## config.mk

```make
export PLATFORM = ihp-sg13g2
export DESIGN_NAME = step_sequencer
export DESIGN_NICKNAME = d
export VERILOG_FILES = /design/src/rtl/seq_pkg.sv /design/src/rtl/seq_debounce.sv /design/src/rtl/step_sequencer.sv
export SDC_FILE = /design/constraint.sdc
export NUM_CORES = 1
export LEC_CHECK = 0
export BUFFER_PORTS_ARGS = -buffer_cell sg13g2_buf_2
export CAP_MARGIN = 25
export CORE_MARGIN = 20
export CORE_UTILIZATION = 40
export CTS_CLUSTER_DIAMETER = 80
export DETAILED_ROUTE_END_ITERATION = 8
export PLACE_DENSITY = 0.6
export SYNTH_ARGS = -nofsm -noshare
export SYNTH_HDL_FRONTEND = slang
export SYNTH_HIERARCHICAL = 1
export SYNTH_SLANG_ARGS = --single-unit
```

## constraint.sdc

```tcl
create_clock -name CLK -period 1.3 [get_ports CLK]
set_input_delay 0.065 -clock CLK [delete_from_list [all_inputs] [get_ports CLK]]
set_output_delay 0.065 -clock CLK [all_outputs]
set_load 0.02 [all_outputs]
```

## src/rtl/seq_pkg.sv

```systemverilog
// Shared types and helpers for the step sequencer: FSM state encoding,
// synchroniser depth, and the sensor-select field extractor.
package seq_pkg;

  typedef enum logic [1:0] {IDLE, RUN, PAUSE, FAULT} seq_state_e;

  localparam int SYNC_DEPTH = 2;

  // Returns the sel_w-bit field for step idx from a packed sensor map.
  function automatic int sensor_field(input logic [255:0] sel_map, input int idx,
                                      input int sel_w);
    int res;
    res = 0;
    for (int b = 0; b < 8; b++) begin
      if (b < sel_w && sel_map[idx*sel_w + b]) res = res | (1 << b);
    end
    return res;
  endfunction

endpackage

```

## src/rtl/seq_debounce.sv

```systemverilog
// Two-flop synchroniser followed by a stability filter: the output follows
// the synchronised input only after it has differed for DEB_CYCLES edges.
module seq_debounce
  import seq_pkg::*;
#(
  parameter int DEB_CYCLES = 16
) (
  input  logic clk_sys,
  input  logic rst_b,
  input  logic din,
  output logic dout
);

  localparam int CNT_W = (DEB_CYCLES > 1) ? $clog2(DEB_CYCLES) : 1;
  localparam logic [CNT_W-1:0] CNT_LOAD = CNT_W'(DEB_CYCLES - 1);

  logic [SYNC_DEPTH-1:0] sync_q, sync_d;
  logic [CNT_W-1:0]      cnt_q, cnt_d;
  logic                  deb_q, deb_d;

  // Down-counter reloads whenever the input agrees; terminal count flips the level.
  always_comb begin
    sync_d = {sync_q[SYNC_DEPTH-2:0], din};
    deb_d  = deb_q;
    cnt_d  = CNT_LOAD;
    if (sync_q[SYNC_DEPTH-1] != deb_q) begin
      if (cnt_q == '0) deb_d = sync_q[SYNC_DEPTH-1];
      else             cnt_d = cnt_q - CNT_W'(1);
    end
  end

  always_ff @(posedge clk_sys) begin
    if (!rst_b) begin
      sync_q <= '0;
      cnt_q  <= CNT_LOAD;
      deb_q  <= 1'b0;
    end else begin
      sync_q <= sync_d;
      cnt_q  <= cnt_d;
      deb_q  <= deb_d;
    end
  end

  assign dout = deb_q;

endmodule

```

## src/rtl/step_sequencer.sv

```systemverilog
// One-hot electro-pneumatic step sequencer with home interlock, pause/resume
// and continuous mode; SEQ_TIMEOUT_EN adds a per-step watchdog and FAULT state.
//
// state | meaning
// IDLE  | waiting for START with home sensors met
// RUN   | driving coil STEP_IDX until its sensor confirms
// PAUSE | coils off, step and watchdog retained
// FAULT | watchdog expired, coils off until STOP_RESUME
module step_sequencer
  import seq_pkg::*;
#(
  parameter int N_STEPS = 4,
  parameter int N_SENS  = 4,
  parameter int SEL_W   = $clog2(N_SENS),
  parameter logic [N_STEPS*SEL_W-1:0] STEP_SENSOR = 8'b10_00_11_01,
  parameter logic [N_SENS-1:0] HOME_MASK = 4'b0101,
  parameter int DEB_CYCLES     = 16,
  parameter int TIMEOUT_CYCLES = 1_000_000
) (
  input  logic                       CLK,
  input  logic                       RESET,
  input  logic                       START,
  input  logic                       STOP_RESUME,
  input  logic                       CONTINUOUS,
  input  logic [N_SENS-1:0]          SENS,
  output logic [N_STEPS-1:0]         STEP_Q,
  output logic [$clog2(N_STEPS)-1:0] STEP_IDX,
  output logic                       BUSY,
  output logic                       PAUSED,
  output logic                       DONE,
  output logic                       FAULT
);

  localparam int IDX_W = $clog2(N_STEPS);

  logic [N_SENS+1:0] raw_in, deb_all;
  logic [N_SENS-1:0] deb_sens;
  logic              start_lvl, stop_lvl, start_edge, stop_edge;
  logic [1:0]        btn_prev_q, btn_prev_d;
  logic [SEL_W-1:0]  sel_tab [N_STEPS];
  logic              sens_hit, home_ok, last_step;

  seq_state_e        state_q, state_d;
  logic [IDX_W-1:0]  idx_q, idx_d;
  logic [N_STEPS-1:0] step_q_q, step_q_d;
  logic              busy_q, busy_d, paused_q, paused_d, done_q, done_d;

  assign raw_in = {STOP_RESUME, START, SENS};

  for (genvar g = 0; g < N_SENS + 2; g++) begin : g_deb
    seq_debounce #(.DEB_CYCLES(DEB_CYCLES)) u_deb (
      .clk_sys (CLK),
      .rst_b   (RESET),
      .din     (raw_in[g]),
      .dout    (deb_all[g])
    );
  end

  for (genvar s = 0; s < N_STEPS; s++) begin : g_sel
    assign sel_tab[s] = SEL_W'(sensor_field(256'(STEP_SENSOR), s, SEL_W));
  end

  assign deb_sens   = deb_all[N_SENS-1:0];
  assign start_lvl  = deb_all[N_SENS];
  assign stop_lvl   = deb_all[N_SENS+1];
  assign btn_prev_d = {stop_lvl, start_lvl};
  assign start_edge = start_lvl & ~btn_prev_q[0];
  assign stop_edge  = stop_lvl & ~btn_prev_q[1];
  assign sens_hit   = deb_sens[sel_tab[idx_q]];
  assign home_ok    = (deb_sens & HOME_MASK) == HOME_MASK;
  assign last_step  = idx_q == IDX_W'(N_STEPS - 1);

`ifdef SEQ_TIMEOUT_EN
  localparam int WD_W = $clog2(TIMEOUT_CYCLES + 1);
  localparam logic [WD_W-1:0] WD_LAST = WD_W'(TIMEOUT_CYCLES - 1);
  logic [WD_W-1:0] wd_q, wd_d;
  logic            fault_q, fault_d;
`endif

  always_comb begin
    state_d = state_q;
    idx_d   = idx_q;
    done_d  = 1'b0;
`ifdef SEQ_TIMEOUT_EN
    wd_d    = wd_q;
`endif
    unique case (state_q)
      IDLE: begin
        if (start_edge && home_ok) begin
          state_d = RUN;
          idx_d   = '0;
`ifdef SEQ_TIMEOUT_EN
          wd_d    = '0;
`endif
        end
      end
      RUN: begin
        // Pause takes priority over a simultaneous sensor confirmation.
        if (stop_edge) begin
          state_d = PAUSE;
        end else if (sens_hit) begin
`ifdef SEQ_TIMEOUT_EN
          wd_d = '0;
`endif
          if (last_step) begin
            done_d = 1'b1;
            idx_d  = '0;
            if (!CONTINUOUS) state_d = IDLE;
          end else begin
            idx_d = idx_q + IDX_W'(1);
          end
        end
`ifdef SEQ_TIMEOUT_EN
        else if (wd_q == WD_LAST) state_d = seq_pkg::FAULT;
        else                      wd_d    = wd_q + WD_W'(1);
`endif
      end
      PAUSE: begin
        if (stop_edge) state_d = RUN;
      end
`ifdef SEQ_TIMEOUT_EN
      seq_pkg::FAULT: begin
        if (stop_edge) begin
          state_d = IDLE;
          idx_d   = '0;
        end
      end
`endif
      default: state_d = IDLE;
    endcase

    step_q_d = (state_d == RUN) ? (N_STEPS'(1) << idx_d) : '0;
    busy_d   = (state_d == RUN) || (state_d == PAUSE);
    paused_d = (state_d == PAUSE);
`ifdef SEQ_TIMEOUT_EN
    fault_d  = (state_d == seq_pkg::FAULT);
`endif
  end

  always_ff @(posedge CLK) begin
    if (!RESET) begin
      state_q    <= IDLE;
      idx_q      <= '0;
      btn_prev_q <= '0;
      step_q_q   <= '0;
      busy_q     <= 1'b0;
      paused_q   <= 1'b0;
      done_q     <= 1'b0;
    end else begin
      state_q    <= state_d;
      idx_q      <= idx_d;
      btn_prev_q <= btn_prev_d;
      step_q_q   <= step_q_d;
      busy_q     <= busy_d;
      paused_q   <= paused_d;
      done_q     <= done_d;
    end
  end

`ifdef SEQ_TIMEOUT_EN
  always_ff @(posedge CLK) begin
    if (!RESET) begin
      wd_q    <= '0;
      fault_q <= 1'b0;
    end else begin
      wd_q    <= wd_d;
      fault_q <= fault_d;
    end
  end
  assign FAULT = fault_q;
`else
  assign FAULT = 1'b0;
`endif

  assign STEP_Q   = step_q_q;
  assign STEP_IDX = idx_q;
  assign BUSY     = busy_q;
  assign PAUSED   = paused_q;
  assign DONE     = done_q;

endmodule

```

* Word level (Yosys, flattened, before mapping) *
Cells that the tools add are included.

storage, ports and cells
  register bits after elaboration = 55
  output and inout port bits = 10
  word-level logic and storage cells = 102

operators by class
  add/subtract/negate cells = 7
  order comparisons = 2
  equality and inequality tests = 12
  shifts and indexed selects = 1
  mux-type cells = 18
  bitwise operators = 14
  reductions and logical operators = 23

operators by type and width
  kind                   count
  $logic_not A4 Y1       6
  $mux W2                12
  $sub A4 B1 Y4 const B  6
  $reduce_or A3 Y1       6
  $reduce_and A2 Y1      7
  $not A1 Y1             11
  $eq A2 B2 Y1 const B   4
  $ne A1 B1 Y1           6
  $pmux W2 S3            1
  $bmux W2 S2            1
  $eq A2 B1 Y1 const B   2
  $pmux W2 S2            1
  $reduce_or A4 Y1       1
  $shl A1 B2 Y4 const A  1
  $ge A3 B3 Y1 const B   1
  $lt A2 B3 Y1 const B   1
  $not A2 Y3             1
  $add A2 B1 Y2 const B  1
  $and A1 B1 Y1          2
  $bmux W1 S2            1
  $logic_not A2 Y1       1
  $mux W1                2
  $logic_and A1 B1 Y1    1
  $logic_or A1 B1 Y1     1

* Longest topological paths before layout *
  depth after elaboration = 11
  gate-level depth with buffers = 5
  depth with buffers taken out = 5

* Cells and area by module *
Netlist, hierarchy kept.

modules (own cells, without submodules)
  module          times used  cells each  area an instance (um^2)
  seq_debounce    6           24          528.0
  step_sequencer  1           56          1,008.8

* Least setup slack after synthesis *
No wires, ideal clock.

  path type = flip-flop to flip-flop
  start point = register idx_q[1], in the netlist STEP_IDX[1]
  end point = register step_q_q[1], in the netlist STEP_Q[1]
  data arrival time = 0.916 ns
  slack = 0.267 ns
  cell stages (with the launch flop) = 6
  path buffers = 0
  cell sequence = dfrbpq_1 mux2_1 nand3_1 nand3_1 a221oi_1 and2_1

between the ends
  word-level cells in the longest chain between the ends = 11
  elaborated cells on any way between the ends = 20
  those cells by class = add/sub: 1; eq/ne: 2; shift: 1; mux: 14; bitwise: 1; reduce/logical: 1

RTL lines
  what                                        line                   source
  from (decl)                                 step_sequencer.sv:44   logic [IDX_W-1:0] idx_q, idx_d;
  from (signal assigned)                      step_sequencer.sv:151  idx_q <= idx_d;
  $not A2 Y3 (implied by the code)            step_sequencer.sv:69   assign sens_hit = deb_sens[sel_tab[idx_q]];
  $bmux W2 S2                                 step_sequencer.sv:69
  $mux W2 (implied by the code) (2 in a row)  step_sequencer.sv:69
  $bmux W1 S2                                 step_sequencer.sv:69
  $mux W1 (implied by the code)               step_sequencer.sv:69
  $mux W2                                     step_sequencer.sv:101  end else if (sens_hit) begin
  $mux W2                                     step_sequencer.sv:99   if (stop_edge) begin
  $pmux W2 S3                                 step_sequencer.sv:87   unique case (state_q)
  $eq A2 B1 Y1                                step_sequencer.sv:132  step_q_d = (state_d == RUN) ? (N_STEPS'(1) << idx_d) : '0;
  $reduce_and A2 Y1 (no line)                 --
  to (signal assigned)                        step_sequencer.sv:153  step_q_q <= step_q_d;
  to (decl)                                   step_sequencer.sv:45   logic [N_STEPS-1:0] step_q_q, step_q_d;

Parallel ways exist; a longest one is shown, timed or not. The select of a mux whose other input is x is not followed.
A chain may end at the register's enable or synchronous reset.

* Final worst setup path *
Ends and elaborated chain as after synthesis.

==> impl_results.md <==
- Outcome: complete, no violations
- Synth area leader: dfrbpq_1
- First-pass GRT wire length: around 8400 µm
- Multiplexer share of the synthesized area: 0.00869
- Die area: a little over 20000 µm²
- CTS tree: done
- Max-fanout violation count: 0
- #FFs+latches synth: 54
- Reg power frac: 0.765
- Min Tclk post-route: ~1.1 ns
- RSZ-0062 raised after global routing: false
- Number of library cell types mapped by synthesis: 28
- Crit end category: flop
- Switching portion of total power: 0.136
- CTS Sinks: 54
- Fin crit share: 0.821
- WP data arrival: roughly 1.2 ns
- Net Sw Power: about 380 µW
- First drt pass iteration count: 4
- DRT antenna net count: 0
- Site Rows: 26
- Cell Area, Synth: 4180 µm²
- Core box area: around 10000 µm²
- Metal4 WL: roughly 28 µm
- Xor/xnor cell area share of the yosys netlist: 0.0626
- Setup bufs post-CTS: 0
- Clock Tree Buf Depth: 2
- Syn Inst Count: 200
- Drt total wl: roughly 5000 µm
- Commonest cells post-synth: dfrbpq_1 (54), nand2_1 (29), and2_1 (24), o21ai_1 (13), xor2_1 (12)
- CP max FO: 6
- Warnings, synthesis: 9
- R2R cell count: 5
- RD Place Congestion: between 0.4 and 0.5
- Setup TNS: 0 ns
- Slew HR: 0.918
- Remaining Overflow, GRT: 0
- Avg Synthesized Cell Area: roughly 21 µm²
- Clk slew on worst S/H paths: 0.05 ns
- Area contributors post-synth: dfrbpq_1 (63%), and2_1 (5.2%), nand2_1 (5.0%)
- Skew-Pair Late Insertion Delay: 0.23 ns
- Die Y: about 140 µm
- Fin. Hold Viols: 0
- Final setup viols: 0
- Tap cells: 0
- Compound-cell area share of the yosys netlist: 0.0391
- Die Wd: roughly 140 µm
- All-Layer GR Usage: 0.0374
- DRC viols: 0
- Worst path required time: 1.42 ns
- Post-synthesis simple-gate area fraction: 0.235
- I/O Buffers: 17
- Num ports: 19
- Largest net degree at the start of global routing: 9
- Initial antenna violation count: 0
- Crit path kind: reg -> reg
- Half-perimeter wire length after placement: roughly 3800 µm
- Count leader, synth: dfrbpq_1
- Placed cell count: approximately 270
- Vias in the first global route: about 1500
- Hold depth: 2
- Largest family of logic cells by synthesized area: simple AND/OR/NAND/NOR gates
- Total CTS buffers: 9
- H-tree levels: 3
- Post-synthesis sequential area ratio: 0.633
- Ratio of cells with drive above 1 in the final layout: 0.150
- WL Metal2: about 2700 µm
- Worst-margin pin slew: 0.207 ns
- VDD IR max: approximately 3500 µV
- Via-per-instance ratio: between 4 and 5
- Clock share of power: 0.211
- Area Growth Syn to Fin: 18.5%
- Post-Route Utilization: 0.495
- Most common flop cell mapped by yosys: dfrbpq_1
- Achievable frequency: between 900 and 1000 MHz
- Hold crit path type: in -> reg
- Power per standard cell area: 572 nW/µm²
- WL Metal3: approximately 2300 µm
- CP startpoint kind: flop
- Via count: ~1400
- Nets@finish: roughly 300
- Initial Util: 0.418
- Share of the synthesized area in the top cell type: 0.633
- Fin Hold WS: approximately 0.066 ns
- Fin Clk Skew: 0.00403 ns
- Drt wl/cell: ~17 µm
- Starting DRC count in detailed routing: 34
- Int Pwr: about 2.4 mW
- Gate power share: 0.025
- Slew Limit Fails: 0
- Leakage: around 340 nW
- Non-Filler Instances: 286
- MaxCap Viol Count: 0
- # diodes: 0
- Clk root buf: buf_4
critical path: stages (launching register included):
cell and delay [ns]:
dfrbpq_1 0.24, mux2_1 0.20, nand3_1 0.05, nand3_1 0.13
a221oi_1 0.21, and2_1 0.13
cell families after synthesis:
kind of cell	count (synthesis)
flip-flops	54
other	8
multiplexers	2
AO/OA/AOI/OAI	17
XOR/XNOR	18
AND/OR/NAND/NOR	96
buffers and inverters	5
area by class of cell:
cell class / instances / area, µm²
clock buffers: 9 / 131
clock inverters: 2 / 10.9
flip-flops and latches: 54 / 2650
tie cells: 55 / 399
multi-input cells: 133 / 1440
inverters: 4 / 21.8
fillers: 570 / 5050
repair buffers: 29 / 299
power by group through the flow:
stage,Clock (mW),Sequential [mW],Combinational (mW)
2_1_floorplan,0,2.19,0.0341
3_3_place_gp,0,2.19,0.0566
3_5_place_dp,0,2.20,0.0573
4_1_cts,0.634,2.16,0.0684
5_1_grt,0.682,2.16,0.0800
6_report,0.597,2.17,0.0695
layer usage:
metal,track usage,vias to the layer above,part of all wire
Metal1,-,830,-
Metal2,0.0943,549,0.54
Metal3,0.0594,6,0.46
Metal4,0,0,0.0056
Metal5,0,-,0
stage by stage:
stage	setup slack [ns]	area, µm²	total power, mW
2_1_floorplan	0.267	4520	2.23
3_3_place_gp	0.284	4710	2.25
4_1_cts	0.234	4950	2.87
3_5_place_dp	0.251	4710	2.25
5_1_grt	0.158	4950	2.93
6_report	0.232	4950	2.83
cells in the final DEF, fill, tap and decap left out, drive strengths merged, types with 6 or more instances in the layout:
cell type / Yosys / final
and2: 25 / 25
buf: 1 / 32
dfrbpq: 54 / 54
dlygate4sd3: 0 / 6
inv: 4 / 6
nand2: 29 / 29
nand3: 9 / 9
nand3b: 8 / 8
nor3: 9 / 9
nor4: 6 / 6
o21ai: 13 / 13
tiehi: 7 / 54
xnor2: 6 / 6
xor2: 12 / 12
sequential cells by signal, indices dropped and copies added, names as in the netlist:
| register | cells |
|---|---|
| g_deb.u_deb/cnt_q | 24 |
| BUSY | 1 |
| g_deb.u_deb/sync_q | 12 |
| g_deb.u_deb/dout | 6 |
| state_q | 1 |
| STEP_Q | 4 |
| btn_prev_q | 2 |
| STEP_IDX | 2 |
| PAUSED | 1 |
| DONE | 1 |
repair_timing:
action,4_1_cts,5_1_grt
hold endpoints to repair,6,0
setup endpoints to repair,0,0
resized for setup,0,0
hold buffers,6,0
worst paths after layout:
kind / slack (ns) / endpoint / start
max: 0.23 / STEP_Q[1]$_SDFF_PP0_ / STEP_IDX[1]$_SDFF_PN0_
min: 0.07 / g_deb[2].u_deb/sync_q[1]$_SDFF_PN0_ / RESET
max reg2reg: 0.23 / STEP_Q[1]$_SDFF_PP0_ / STEP_IDX[1]$_SDFF_PN0_
min reg2reg: 0.26 / g_deb[0].u_deb/sync_q[1]$_SDFF_PN0_ / g_deb[0].u_deb/sync_q[0]$_SDFF_PN0_
No activity file was read; power rests on OpenSTA's default activity.
